--- config.mk ---
export PLATFORM = asap7
export DESIGN_NAME = thor2024_macro_expander
export DESIGN_NICKNAME = d
export VERILOG_FILES = /design/src/rtl/thor2024_macro_expander.sv
export SDC_FILE = /design/constraint.sdc
export NUM_CORES = 1
export LEC_CHECK = 0
export ABC_AREA = 1
export BUFFER_PORTS_ARGS = -buffer_cell BUFx2_ASAP7_75t_R
export CAP_MARGIN = 15
export CORE_ASPECT_RATIO = 0.6
export CORE_MARGIN = 1
export CORE_UTILIZATION = 25
export CORNER = TC
export CTS_CLUSTER_SIZE = 16
export DETAILED_ROUTE_END_ITERATION = 10
export PLACE_DENSITY = 0.59
export SLEW_MARGIN = 20
export SYNTH_ARGS = -nofsm -noshare
export SYNTH_HDL_FRONTEND = slang
export SYNTH_SLANG_ARGS = --single-unit
--- constraint.sdc ---
# times in ps, capacitances in fF
create_clock -name clk -period 280 [get_ports clk]
set_input_delay 70 -clock clk [delete_from_list [all_inputs] [get_ports clk]]
set_output_delay 70 -clock clk [all_outputs]
set_load 3 [all_outputs]
--- src/rtl/thor2024_macro_expander.sv ---
// Thor2024 macro expander: splits ENTER/LEAVE/PUSH/POP into ADDI/STORE/LOAD micro-ops,
// passes every other instruction through as a single PASS micro-op.
module thor2024_macro_expander #(
  parameter logic [5:0] SP_REG   = 6'd31,
  parameter logic [5:0] FP_REG   = 6'd30,
  parameter logic [5:0] LR_REG   = 6'd29,
  parameter logic [6:0] OP_ENTER = 7'h50,
  parameter logic [6:0] OP_LEAVE = 7'h51,
  parameter logic [6:0] OP_PUSH  = 7'h52,
  parameter logic [6:0] OP_POP   = 7'h53
) (
  input  logic        clk,
  input  logic        rst_n,
  input  logic        flush,
  input  logic        in_valid,
  output logic        in_ready,
  input  logic [39:0] in_instr,
  input  logic [31:0] in_pc,
  output logic        out_valid,
  input  logic        out_ready,
  output logic [1:0]  out_kind,
  output logic [5:0]  out_rt,
  output logic [5:0]  out_ra,
  output logic [23:0] out_imm,
  output logic [39:0] out_instr,
  output logic [31:0] out_pc,
  output logic [2:0]  out_idx,
  output logic        out_last
);

  localparam logic [1:0] K_PASS  = 2'd0;
  localparam logic [1:0] K_ADDI  = 2'd1;
  localparam logic [1:0] K_STORE = 2'd2;
  localparam logic [1:0] K_LOAD  = 2'd3;

  typedef enum logic {S_IDLE, S_EXPAND} state_t;

  typedef struct packed {
    logic [1:0]         kind;
    logic [5:0]         rt;
    logic [5:0]         ra;
    logic signed [23:0] imm;
    logic               last;
  } uop_t;

  function automatic logic [5:0] list_reg(input logic [39:0] ins, input logic [1:0] k);
    case (k)
      2'd0:    return ins[12:7];
      2'd1:    return ins[18:13];
      2'd2:    return ins[24:19];
      default: return ins[30:25];
    endcase
  endfunction

  // Micro-op number idx of the sequence for instruction ins; last flags the final one.
  function automatic uop_t gen_uop(input logic [39:0] ins, input logic [2:0] idx);
    uop_t               u;
    logic [2:0]         n;
    logic [2:0]         len;
    logic [2:0]         im1;
    logic signed [23:0] n8;
    logic signed [23:0] i8;
    logic signed [23:0] im1_8;
    logic signed [23:0] fsz;
    n     = 3'({1'b0, ins[34:33]} + 3'd1);
    im1   = idx - 3'd1;
    n8    = {18'd0, n, 3'b000};
    i8    = {18'd0, idx, 3'b000};
    im1_8 = {18'd0, im1, 3'b000};
    fsz   = {7'd0, ins[39:23]};
    u     = '0;
    len   = 3'd1;
    case (ins[6:0])
      OP_PUSH: begin
        len = n + 3'd1;
        if (idx == 3'd0) begin
          u.kind = K_ADDI; u.rt = SP_REG; u.ra = SP_REG; u.imm = -n8;
        end else begin
          u.kind = K_STORE; u.rt = list_reg(ins, im1[1:0]); u.ra = SP_REG; u.imm = im1_8;
        end
      end
      OP_POP: begin
        len = n + 3'd1;
        if (idx == n) begin
          u.kind = K_ADDI; u.rt = SP_REG; u.ra = SP_REG; u.imm = n8;
        end else begin
          u.kind = K_LOAD; u.rt = list_reg(ins, idx[1:0]); u.ra = SP_REG; u.imm = i8;
        end
      end
      OP_ENTER: begin
        len = 3'd5;
        case (idx)
          3'd0:    begin u.kind = K_ADDI;  u.rt = SP_REG; u.ra = SP_REG; u.imm = -24'sd16; end
          3'd1:    begin u.kind = K_STORE; u.rt = FP_REG; u.ra = SP_REG; u.imm = 24'sd0;   end
          3'd2:    begin u.kind = K_STORE; u.rt = LR_REG; u.ra = SP_REG; u.imm = 24'sd8;   end
          3'd3:    begin u.kind = K_ADDI;  u.rt = FP_REG; u.ra = SP_REG; u.imm = 24'sd0;   end
          default: begin u.kind = K_ADDI;  u.rt = SP_REG; u.ra = SP_REG; u.imm = -fsz;     end
        endcase
      end
      OP_LEAVE: begin
        len = 3'd4;
        case (idx)
          3'd0:    begin u.kind = K_ADDI; u.rt = SP_REG; u.ra = FP_REG; u.imm = 24'sd0;  end
          3'd1:    begin u.kind = K_LOAD; u.rt = FP_REG; u.ra = SP_REG; u.imm = 24'sd0;  end
          3'd2:    begin u.kind = K_LOAD; u.rt = LR_REG; u.ra = SP_REG; u.imm = 24'sd8;  end
          default: begin u.kind = K_ADDI; u.rt = SP_REG; u.ra = SP_REG; u.imm = 24'sd16; end
        endcase
      end
      default: u.kind = K_PASS;
    endcase
    u.last = (idx == len - 3'd1);
    return u;
  endfunction

  state_t             state_q;
  logic               out_valid_q;
  logic [1:0]         kind_q;
  logic [5:0]         rt_q;
  logic [5:0]         ra_q;
  logic signed [23:0] imm_q;
  logic [39:0]        instr_q;
  logic [31:0]        pc_q;
  logic [2:0]         idx_q;
  logic               last_q;

  logic       accept;
  logic [2:0] idx_d;
  uop_t       acc_uop_d;
  uop_t       adv_uop_d;

  assign in_ready  = !flush && (state_q == S_IDLE) && (!out_valid_q || out_ready);
  assign accept    = in_valid && in_ready;
  assign idx_d     = idx_q + 3'd1;
  assign acc_uop_d = gen_uop(in_instr, 3'd0);
  assign adv_uop_d = gen_uop(instr_q, idx_d);

  always_ff @(posedge clk or negedge rst_n) begin
    if (!rst_n) begin
      state_q     <= S_IDLE;
      out_valid_q <= 1'b0;
      kind_q      <= '0;
      rt_q        <= '0;
      ra_q        <= '0;
      imm_q       <= '0;
      instr_q     <= '0;
      pc_q        <= '0;
      idx_q       <= '0;
      last_q      <= 1'b0;
    end else if (flush) begin
      state_q     <= S_IDLE;
      out_valid_q <= 1'b0;
      idx_q       <= '0;
    end else begin
      case (state_q)
        S_IDLE: begin
          if (accept) begin
            out_valid_q <= 1'b1;
            kind_q      <= acc_uop_d.kind;
            rt_q        <= acc_uop_d.rt;
            ra_q        <= acc_uop_d.ra;
            imm_q       <= acc_uop_d.imm;
            last_q      <= acc_uop_d.last;
            instr_q     <= in_instr;
            pc_q        <= in_pc;
            idx_q       <= '0;
            state_q     <= acc_uop_d.last ? S_IDLE : S_EXPAND;
          end else if (out_ready) begin
            out_valid_q <= 1'b0;
          end
        end
        default: begin
          // out_valid is always set while expanding; advance only on a handshake
          if (out_ready) begin
            kind_q  <= adv_uop_d.kind;
            rt_q    <= adv_uop_d.rt;
            ra_q    <= adv_uop_d.ra;
            imm_q   <= adv_uop_d.imm;
            last_q  <= adv_uop_d.last;
            idx_q   <= idx_d;
            state_q <= adv_uop_d.last ? S_IDLE : S_EXPAND;
          end
        end
      endcase
    end
  end

  assign out_valid = out_valid_q;
  assign out_kind  = kind_q;
  assign out_rt    = rt_q;
  assign out_ra    = ra_q;
  assign out_imm   = imm_q;
  assign out_instr = instr_q;
  assign out_pc    = pc_q;
  assign out_idx   = idx_q;
  assign out_last  = last_q;

endmodule

==> implementation parameters, run 1 <==
Parameter                              Value

Cells and area
  Final instance area    approximately 130 um2
  Filler cell count    1914
  Layout net count    around 1200
  Area Overhead vs Synth    35.0%
  Finished Layout Cells    roughly 1300
  Fraction of layout instances using a drive strength above 1    0.354
  Antenna diode count    0
  Final core occ    0.340

Yosys
  Synth cell types    33
  Total standard cell area after synthesis    approximately 96 um2
  Post-synthesis instance total    approximately 760
  Share of synthesized area occupied by flip-flops and latches    0.417
  Post-synthesis area per instance    0.128 um2
  Synth Register Bits    ~110
  Number of warning messages in the yosys log    1

STA
  Final setup violation count    24
  Final Hold Violating Endpoints    0
  Upper clock frequency limit    between 3000 and 4000 MHz
  Final period utilization    1.06
  Unrepaired setup endpoints after global routing    true
  Fin crit period    just under 300 ps
  Tightest slew margin relative to the limit    0.685
  Clock Skew    4.16 ps
  Final number of max-transition violations    0
  Setup slack after layout    -17.3 ps
  Worst Max-Slew Pin Slew    slightly above 100 ps

Global routing
  Vias in the first global route    7420
  M4 demand-to-capacity share in global routing    0.0345
  Total gr overflow    0
  Maximum number of pins on one net before global-route repair    57
  First-pass GRT wire length    4.35 mm
  Fraction of M2 tracks used by global routing    0.190
  Total GRT Usage    0.0760
  M3 track demand over resource    0.131
  Most crowded layer after global routing    M2

Routing
  Total M4 wirelength after detailed routing    339 um
  M2 routed wirelength after detailed routing    between 1 and 1.5 mm
  Vias per Instance    ~6.6
  Total iterations of the first detailed-routing run    4
  Total wire length    ~3 mm
  Count of nets left with antenna violations after detail routing    0
  Via total after detailed routing    roughly 8300
  Average wire per cell in the routed design    between 2 and 2.5 um
  Residual DRC count    0
  Violation count after the first detailed-route iteration    approximately 210
  M3 routed WL    between 1 and 1.5 mm

CTS
  Total number of clock tree sinks    approximately 110
  Total number of H-tree levels    3
  TritonCTS clock tree    built
  Clock Path Buffers    2
  Clock latency on the worst-skew pair    between 50 and 60 ps
  Clock buffer count from CTS    9
  Cell chosen for the clock root    BUFx8
  Clock slew seen by the registers of the worst setup and hold paths    roughly 21 ps

Critical path
  Critical-path maximum fanout    3
  Capture instance of the worst register-to-register path    out_imm[7]
  Capturing element type of the critical path    output pin
  Number of cells on the worst reg-to-reg path    9
  Worst Setup Path Type    reg -> out
  Crit path required time    between 200 and 250 ps
  R2r setup slk    -15 ps
  Reg-to-Reg Start    state_q
  Crit path launch type    register
  Data arrival time at the worst-slack endpoint    ~230 ps

Die
  Standard-cell row count    56
  Horizontal extent of the die    27.4 um
  Height of the die    ~17 um
  Total Die Area    approximately 470 um2
  Initial cell density of the core    0.252
  Number of primary I/O pins    just under 200
  Core Footprint    about 380 um2

Placement
  Area after detailed placement    123 um2
  Final estimated routing congestion in global placement    around 0.57
  PortBufs    191
  Cells after DPL    1216
  Sum of net half-perimeters after detailed placement    roughly 2.3 mm

Power
  Static leakage power    ~0.10 uW
  Worst-case vdd ir drop    roughly 3.4 mV
  Overall power of the completed layout    between 1000 and 1500 uW
  Power Density    slightly above 9000 nW/um2

Outcome
  Result of the run    complete, but fails checks
  Violated checks    negative setup slack

Run
  Max-capacitance violation count    0

Min path
  Worst Hold Class    in -> async
-- stage by stage --
| step | worst slack, ps | hold slack [ps] | setup TNS (ps) |
|---|---|---|---|
| finish | -17.3 | 16.4 | -201 |
| global route | -26.3 | 16.3 | -471 |
| CTS | -19.0 | 19.9 | -150 |
| detailed placement | -24.2 | 57.2 | -590 |
| global placement | -23.8 | 56.9 | -525 |
| floorplan | -19.5 | 48.8 | -165 |
-- timing repair --
| action | CTS | global route |
|---|---|---|
| hold buffers | 0 | 0 |
| setup buffers | 17 | 7 |
| setup endpoints to repair | 25 | 99 |
| gates cloned | 3 | 0 |
| hold endpoints to repair | 0 | 0 |
| pin swaps | 7 | 22 |
| resized for setup | 51 | 17 |
-- cells in the mapped netlist --
cell	n	area share
XNOR2x2	3	0.0050
NAND3x1	7	0.012
OR2x2	1	0.00091
NOR2x2	2	0.0030
OAI22x1	6	0.0091
AO21x1	93	0.084
AOI211x1	5	0.0091
AOI22x1	5	0.0076
OAI21x1	42	0.051
NAND2x2	2	0.0030
BUFx4f	1	0.0012
AND4x1	5	0.0053
NAND2x1	67	0.061
AO221x1	1	0.0015
AND2x2	18	0.016
OA21x2	11	0.012
INVx3	1	0.00076
OA211x2	2	0.0024
OR3x1	9	0.0082
INVx2	9	0.0054
DFFASRHQNx1	106	0.42
AO22x1	9	0.012
NOR2x1	48	0.044
AOI21x1	29	0.035
AND3x1	86	0.078
NOR3x1	7	0.012
XOR2x2	5	0.0083
INVx1	122	0.055
BUFx2	46	0.035
BUFx3	5	0.0045
TIELOx1	1	0.00045
AO32x1	1	0.0012
TIEHIx1	1	0.00045
-- critical path: stages, from the launching register on --
cell and delay, ps:
DFFASRHQNx1 77, NAND2x2 18, AOI21x1 14, BUFx6f 22
BUFx16f 20, BUFx12f 16
-- registers in the layout (all words and copies together) (netlist names) --
| signal | flops |
|---|---|
| out_idx | 3 |
| out_imm | 18 |
| out_instr | 40 |
| out_kind | 2 |
| out_last | 1 |
| out_pc | 32 |
| out_ra | 2 |
| out_rt | 6 |
| out_valid | 1 |
| state_q | 1 |
-- cell usage in the layout, fill, tap and decap left out, types with 41 or more instances in the layout --
master       instances
AND3x1              86
AO21x1              93
BUFx2              187
BUFx3               78
DFFASRHQNx1        106
INVx1              107
NAND2x1             57
NOR2x1              41
OAI21x1             42
TIEHIx1            106
-- area by class of cell --
type,count,area (um2),share of cell area
clock buffers,11,1.95,0.0150
tie cells,107,4.68,0.0359
flip-flops and latches,106,40.2,0.309
well taps,141,4.11,0.0316
inverters,132,6.27,0.0481
repair buffers,291,24.9,0.191
multi-input cells,464,47.7,0.366
clock inverters,5,0.437,0.00336
-- where the power goes --
group / total (uW) / leakage (uW) / switching [uW] / internal [uW]
logic: 464 / 0.0830 / 271 / 193
registers: 433 / 0.0175 / 29.2 / 403
clock network: 313 / 0.00321 / 168 / 145
total: 1210 / 0.104 / 467 / 742
-- layer usage --
layer / part of all wire / up-vias
M7: 0 / -
M6: 0 / 0
M5: 0.043 / 2
M4: 0.11 / 161
M3: 0.43 / 559
M2: 0.42 / 4522
M1: - / 3041
-- worst max-delay path by stage --
stage	from	endpoint	slack (ps)
finish	state_q	in_ready	-17
global route	state_q	in_ready	-26
detailed placement	flush	out_imm[16]	-24
CTS	state_q	in_ready	-19
global placement	flush	out_imm[16]	-24
floorplan	out_idx[2]	out_imm[8]	-19
-- cell families after synthesis --
group	Yosys count	synth area share
AO/OA/AOI/OAI	204	0.225
XOR/XNOR	8	0.0133
buffers and inverters	184	0.102
flip-flops	106	0.417
other	2	0.000907
AND/OR/NAND/NOR	252	0.242
Note: power is estimated with default switching activity, not from simulation.
==> run 2, diff against run 1 <==
MAX_ROUTING_LAYER = M5   (was unset)
PLACE_DENSITY = 0.47   (was 0.59)
==> run 2 against run 1 <==
  * The run still ends with negative setup slack unresolved
  * Maximum frequency is 3.7% higher
  * Largest power group unchanged
  * Critical endpoint unchanged
  * Combinational power up 1%
  * Non-clock buffer count is 22 higher
  * Cell count rose by 1.8%
  * Worst hold slack worse by 3.8 ps
==> implementation parameters, run 2 (synthesis results as in run 1) <==
Parameter                              Value

Outcome
  Result of the run    complete, but fails checks
  Violated checks    negative setup slack

STA
  Unrepaired setup endpoints after global routing    true
  Upper clock frequency limit    3490 MHz (+3.7%)
  Final period utilization    1.02 (-0.0377)
  Setup slack after layout    -6.69 ps (+10.6 ps)
  Hold WS    12.6 ps (-3.76 ps)
  Tightest slew margin relative to the limit    0.703 (+0.0178)
  Clock Skew    5.08 ps (+0.923 ps)
  Final setup violation count    13 (-46%)
  Fin crit period    287 ps (-10.6 ps)
  Final number of max-transition violations    0 (unchanged)
  Final Hold Violating Endpoints    0 (unchanged)
  Post-Route Setup TNS    -32.2 ps (+169 ps)
  Worst Max-Slew Pin Slew    95.0 ps (-5.71 ps)

Placement
  Pre-CTS setup slack    -34.8 ps (-10.6 ps)
  Cells after DPL    1230 (+1.2%)
  PortBufs    191 (unchanged)
  Final estimated routing congestion in global placement    0.619 (+9.0%)
  Sum of net half-perimeters after detailed placement    2.34 mm (+1.9%)

Cells and area
  Finished Layout Cells    1279 (+1.8%)
  Most frequent cells in the layout    BUFx2 (185), INVx1 (109), DFFASRHQNx1 (106), TIEHIx1 (106), BUFx3 (101)
  Antenna diode count    0 (unchanged)
  Fraction of layout instances using a drive strength above 1    0.366 (+0.0116)
  Layout net count    1210 (+1.9%)
  Area Overhead vs Synth    37.2%
  Commonest non-fill, non-tap cell in the layout    BUFx2
  Number of flip-flops under the largest register name    40 (unchanged)

Routing
  Total iterations of the first detailed-routing run    4 (unchanged)
  Violation count after the first detailed-route iteration    121 (-42%)
  Residual DRC count    0 (unchanged)
  Total wire length    3.00 mm (+0.71%)
  Average wire per cell in the routed design    2.34 um (-1.0%)
  Via total after detailed routing    8271 (-0.17%)
  M3 routed WL    1.25 mm (-1.3%)
  Count of nets left with antenna violations after detail routing    0 (unchanged)
  Total M4 wirelength after detailed routing    228 um (-33%)
  Vias per Instance    6.47 (-1.9%)
  M2 routed wirelength after detailed routing    1.40 mm (+13%)

Power
  Switching share of power    0.383 (-0.00350)
  Sequential group share of total power    0.357 (about the same)
  Switching power of the nets    463 uW (-0.97%)
  Static leakage power    0.108 uW (+4.5%)
  Combinational share of power    0.388 (+0.005)
  Clock network fraction of total power    0.255 (-0.004)
  Worst-case vdd ir drop    2.30 mV (-33%)
  Power Density    9140 nW/um2 (-1.6%)
  Internal Pwr Total    746 uW (+0.51%)

Global routing
  First-pass GRT wire length    4.39 mm (+1.0%)
  Total GRT Usage    0.0997 (+0.0237)
  Maximum number of pins on one net before global-route repair    71 (+25%)
  Total gr overflow    0 (unchanged)
  Vias in the first global route    7572 (+2.0%)

Min path
  Worst Hold Class    in -> async

Critical path
  Data arrival time at the worst-slack endpoint    217 ps (-11 ps)
  Critical-path maximum fanout    3 (unchanged)
  Crit path launch type    register
  Crit path required time    210 ps (about the same)
  Worst Setup Path Type    reg -> out
  Capturing element type of the critical path    output pin

CTS
  Total number of clock tree sinks    106 (unchanged)
  # hold bufs at CTS    0 (unchanged)
  Clock Path Buffers    2 (unchanged)
  TritonCTS clock tree    built
  Total number of H-tree levels    3 (unchanged)
  Cell chosen for the clock root    BUFx8
  Clock slew seen by the registers of the worst setup and hold paths    20 ps (about the same)
  Clock buffer count from CTS    9 (unchanged)
  Clock latency on the worst-skew pair    60 ps (about the same)

Die
  Standard-cell row count    56 (unchanged)
  Initial cell density of the core    0.252 (unchanged)
  Horizontal extent of the die    27.4 um (unchanged)
  Number of primary I/O pins    193 (unchanged)
  Height of the die    17.2 um (unchanged)
  Total Die Area    471 um2 (unchanged)
  Core Footprint    383 um2 (unchanged)

Run
  Max-capacitance violation count    0 (unchanged)
## run 2: changes by cell type in the layout (fill, tap and decap cells not counted), moves of 2 or more
cell / delta
BUFx10: -2
BUFx2: -2
BUFx3: +23
BUFx4f: +4
INVx1: +2
INVx2: -4
INVx4: -3
NAND3x1: -3
NAND3x2: +3
## run 2: timing repair
item,4_1_cts,5_1_grt
setup buffers,14,20
setup endpoints to repair,83,81
cloned,0,1
resized for setup,24,43
endpoints found under the hold margin,0,0
pin swaps,3,28
## run 2: worst paths after layout
path	start	to	slack, ps	depth (start not counted)
max	state_q	in_ready	-7	4
min	rst_n	out_imm[9]	13	1
max reg2reg	state_q	out_imm[7]	-6	8
min reg2reg	out_imm[9]	out_imm[9]	56	1
max in group asynchronous	rst_n	out_pc[17]	193	2
min in group clk	in_instr[12]	out_rt[5]	38	3
## run 2: per-stage QoR
step            util  instance area (um2)  power, uW
6_report       0.345                  132       1210
5_1_grt        0.345                  132       1260
4_1_cts        0.336                  129       1210
3_5_place_dp   0.325                  124        886
3_3_place_gp   0.325                  124        886
2_1_floorplan      -                  102        730
## run 2: cell type report
type	count	area, um2
fillers	2054	251
multi-input cells	464	47.9
flip-flops and latches	106	40.2
repair buffers	313	26.8
inverters	132	6.31
tie cells	107	4.68
well taps	141	4.11
clock buffers	13	2.07
clock inverters	3	0.277
## run 2: worst max-delay path, stage by stage, from the launching register on
cell	delay [ps]
DFFASRHQNx1	77
NAND2x2	18
AOI21x1	17
BUFx3	27
BUFx6f	19
## run 2: power groups by stage
stage                     registers (uW)  logic (uW)  clock network [uW]
after CTS                            431         457                 317
final                                431         469                 308
after global routing                 434         495                 331
after detailed placement             443         443                   0
after floorplan                      439         291                   0
after global placement               443         443                   0
## run 2: routing by layer
layer,part of all wire,vias up,track usage
M7,0,-,-
M6,0,0,-
M5,0.040,0,0.0204
M4,0.076,150,0.0249
M3,0.42,460,0.129
M2,0.47,4579,0.205
M1,-,3082,-
==> run 3, diff against run 2 <==
PLACE_DENSITY = 0.45   (was 0.47)
clock period = 347 ps   (was 280 ps; I/O delays follow)
==> run 3 against run 2 <==
  * Global-route usage is 0.15 points lower
  * Design area down 8.6%
  * Sequential power is 18% lower
  * The run now ends clean
  * Largest power group is now registers
  * Critical path type unchanged
  * Combinational power is 29% lower
==> implementation parameters, run 3 (synthesis results as in run 1) <==
Parameter                              Value

Critical path
  Capturing element type of the critical path    output pin
  Data arrival time at the worst-slack endpoint    246 ps (+29 ps)
  Number of cells on the worst reg-to-reg path    7 (-1)
  Critical Path Stages    3 (-1)
  CP Launch Point    out_idx[1]
  Crit path required time    260 ps (+50 ps)
  Crit path to    out_idx[1]
  Critical-path maximum fanout    20 (+17)
  Crit path launch type    register
  Peak per-stage delay on the critical path    65 ps (-12 ps)
  Max stage delay cell, worst path    DFFASRHQNx1
  Capture instance of the worst register-to-register path    out_imm[4]
  Worst Setup Path Type    reg -> out
  R2r setup slk    31 ps (+37 ps)
  Reg-to-Reg Start    out_idx[1]
  Crit-path leading delay family    buffers and inverters
  Worst path cell trace    BUFx3, INVx1, BUFx2
  Sum of buffers and inverters on the critical path    3 (+1)

Placement
  Cells after DPL    1171 (-4.8%)
  Pre-CTS setup slack    14.3 ps (+49.1 ps)
  PortBufs    191 (unchanged)
  Sum of net half-perimeters after detailed placement    2.19 mm (-6.3%)
  Final estimated routing congestion in global placement    0.622 (+0.57%)

Cells and area
  Number of flip-flops under the largest register name    40 (unchanged)
  Filler cell count    2000 (-2.6%)
  Most frequent cells in the layout    BUFx2 (191), INVx1 (122), DFFASRHQNx1 (106), TIEHIx1 (106), AO21x1 (93)
  Antenna diode count    0 (unchanged)
  Area Overhead vs Synth    25.4%
  Finished Layout Cells    1189 (-7.0%)
  Fraction of layout instances using a drive strength above 1    0.280 (-0.0860)
  Layout net count    1121 (-7.4%)
  Commonest non-fill, non-tap cell in the layout    BUFx2

Global routing
  Total GRT Usage    0.0982 (-0.00145)
  Maximum number of pins on one net before global-route repair    77 (+8.5%)
  Vias in the first global route    7232 (-4.5%)
  First-pass GRT wire length    4.33 mm (-1.4%)
  Total gr overflow    0 (unchanged)

Power
  Clock network fraction of total power    0.265 (+0.010)
  Power Density    7700 nW/um2 (-16%)
  Switching share of power    0.385 (+0.00173)
  Switching power of the nets    358 uW (-23%)
  Worst-case vdd ir drop    2.21 mV (-3.7%)
  Combinational share of power    0.356 (-0.032)
  Internal Pwr Total    573 uW (-23%)
  Static leakage power    0.0869 uW (-20%)
  Sequential group share of total power    0.378 (+0.021)

STA
  Tightest slew margin relative to the limit    0.366 (-0.337)
  Setup slack after layout    14.5 ps (+21.1 ps)
  Worst Max-Slew Pin Slew    203 ps (+108 ps)
  Upper clock frequency limit    around 3000 MHz
  Final number of max-transition violations    0 (unchanged)
  Final period utilization    0.958
  Unrepaired setup endpoints after global routing    false
  Post-Route Setup TNS    0 ps (+32.2 ps)
  Fin crit period    around 330 ps
  Clock Skew    4.48 ps (-0.609 ps)
  Final Hold Violating Endpoints    0 (unchanged)
  Final setup violation count    0 (-13)
  Hold WS    34.8 ps (+22.2 ps)

Routing
  Count of nets left with antenna violations after detail routing    0 (unchanged)
  Average wire per cell in the routed design    2.48 um (+5.8%)
  Violation count after the first detailed-route iteration    163 (+35%)
  Total wire length    2.95 mm (-1.7%)
  Vias per Instance    6.60 (+2.0%)
  Residual DRC count    0 (unchanged)
  Total iterations of the first detailed-routing run    4 (unchanged)
  Via total after detailed routing    7846 (-5.1%)

Die
  Number of primary I/O pins    193 (unchanged)
  Height of the die    17.2 um (unchanged)
  Initial cell density of the core    0.252 (unchanged)
  Core Footprint    383 um2 (unchanged)
  Total Die Area    471 um2 (unchanged)
  Standard-cell row count    56 (unchanged)
  Horizontal extent of the die    27.4 um (unchanged)

CTS
  Clock latency on the worst-skew pair    59 ps (-2 ps)
  Clock buffer count from CTS    9 (unchanged)
  Total number of clock tree sinks    106 (unchanged)
  Clock slew seen by the registers of the worst setup and hold paths    20 ps (about the same)
  Clock Path Buffers    2 (unchanged)
  # hold bufs at CTS    0 (unchanged)
  Total number of H-tree levels    3 (unchanged)
  Cell chosen for the clock root    BUFx8
  TritonCTS clock tree    built

Min path
  Worst Hold Class    in -> async

Outcome
  Result of the run    completed

Run
  Max-capacitance violation count    0 (unchanged)
[run 3: power by group through the flow]
| stage | clock, uW | combinational (uW) | sequential (uW) |
|---|---|---|---|
| floorplan | 0 | 231 | 354 |
| global placement | 0 | 334 | 361 |
| detailed placement | 0 | 334 | 361 |
| CTS | 255 | 335 | 353 |
| global route | 266 | 351 | 356 |
| finish | 247 | 332 | 353 |
[run 3: worst min path at each step]
stage / startpoint / end / cells after the start / slack, ps
floorplan: out_imm[2] / out_imm[2] / 1 / 55
global placement: out_imm[9] / out_imm[9] / 1 / 57
detailed placement: out_imm[8] / out_imm[8] / 1 / 58
CTS: rst_n / out_instr[30] / 1 / 37
global route: rst_n / out_instr[30] / 1 / 34
finish: rst_n / out_instr[30] / 1 / 35
[run 3: layout make-up]
class	count	area (um2)	share of cell area
well taps	141	4.11	0.0340
flip-flops and latches	106	40.2	0.332
inverters	132	5.93	0.0491
tie cells	107	4.68	0.0387
clock buffers	12	2.03	0.0168
repair buffers	224	17.4	0.144
clock inverters	3	0.277	0.00229
multi-input cells	464	46.3	0.383
[run 3: routing by layer]
layer  track usage  routed length, um  vias to the layer above
M1               -                  -                     2907
M2           0.201               1390                     4369
M3           0.123               1190                      410
M6               -                  0                        0
M4          0.0268                214                      160
M5          0.0243                147                        0
M7               -                  0                        -
[run 3: through the flow]
| stage | power [uW] | utilization | cell area, um2 |
|---|---|---|---|
| 5_1_grt | 973 | 0.316 | 121 |
| 6_report | 932 | 0.316 | 121 |
| 2_1_floorplan | 585 | - | 101 |
| 4_1_cts | 943 | 0.315 | 121 |
| 3_5_place_dp | 694 | 0.309 | 118 |
| 3_3_place_gp | 695 | 0.309 | 118 |
[run 3: what timing repair did]
action                                  4_1_cts  5_1_grt
endpoints found under the setup margin        1        1
resized for setup                             1        0
setup buffers                                 0        1
cloned                                        1        1
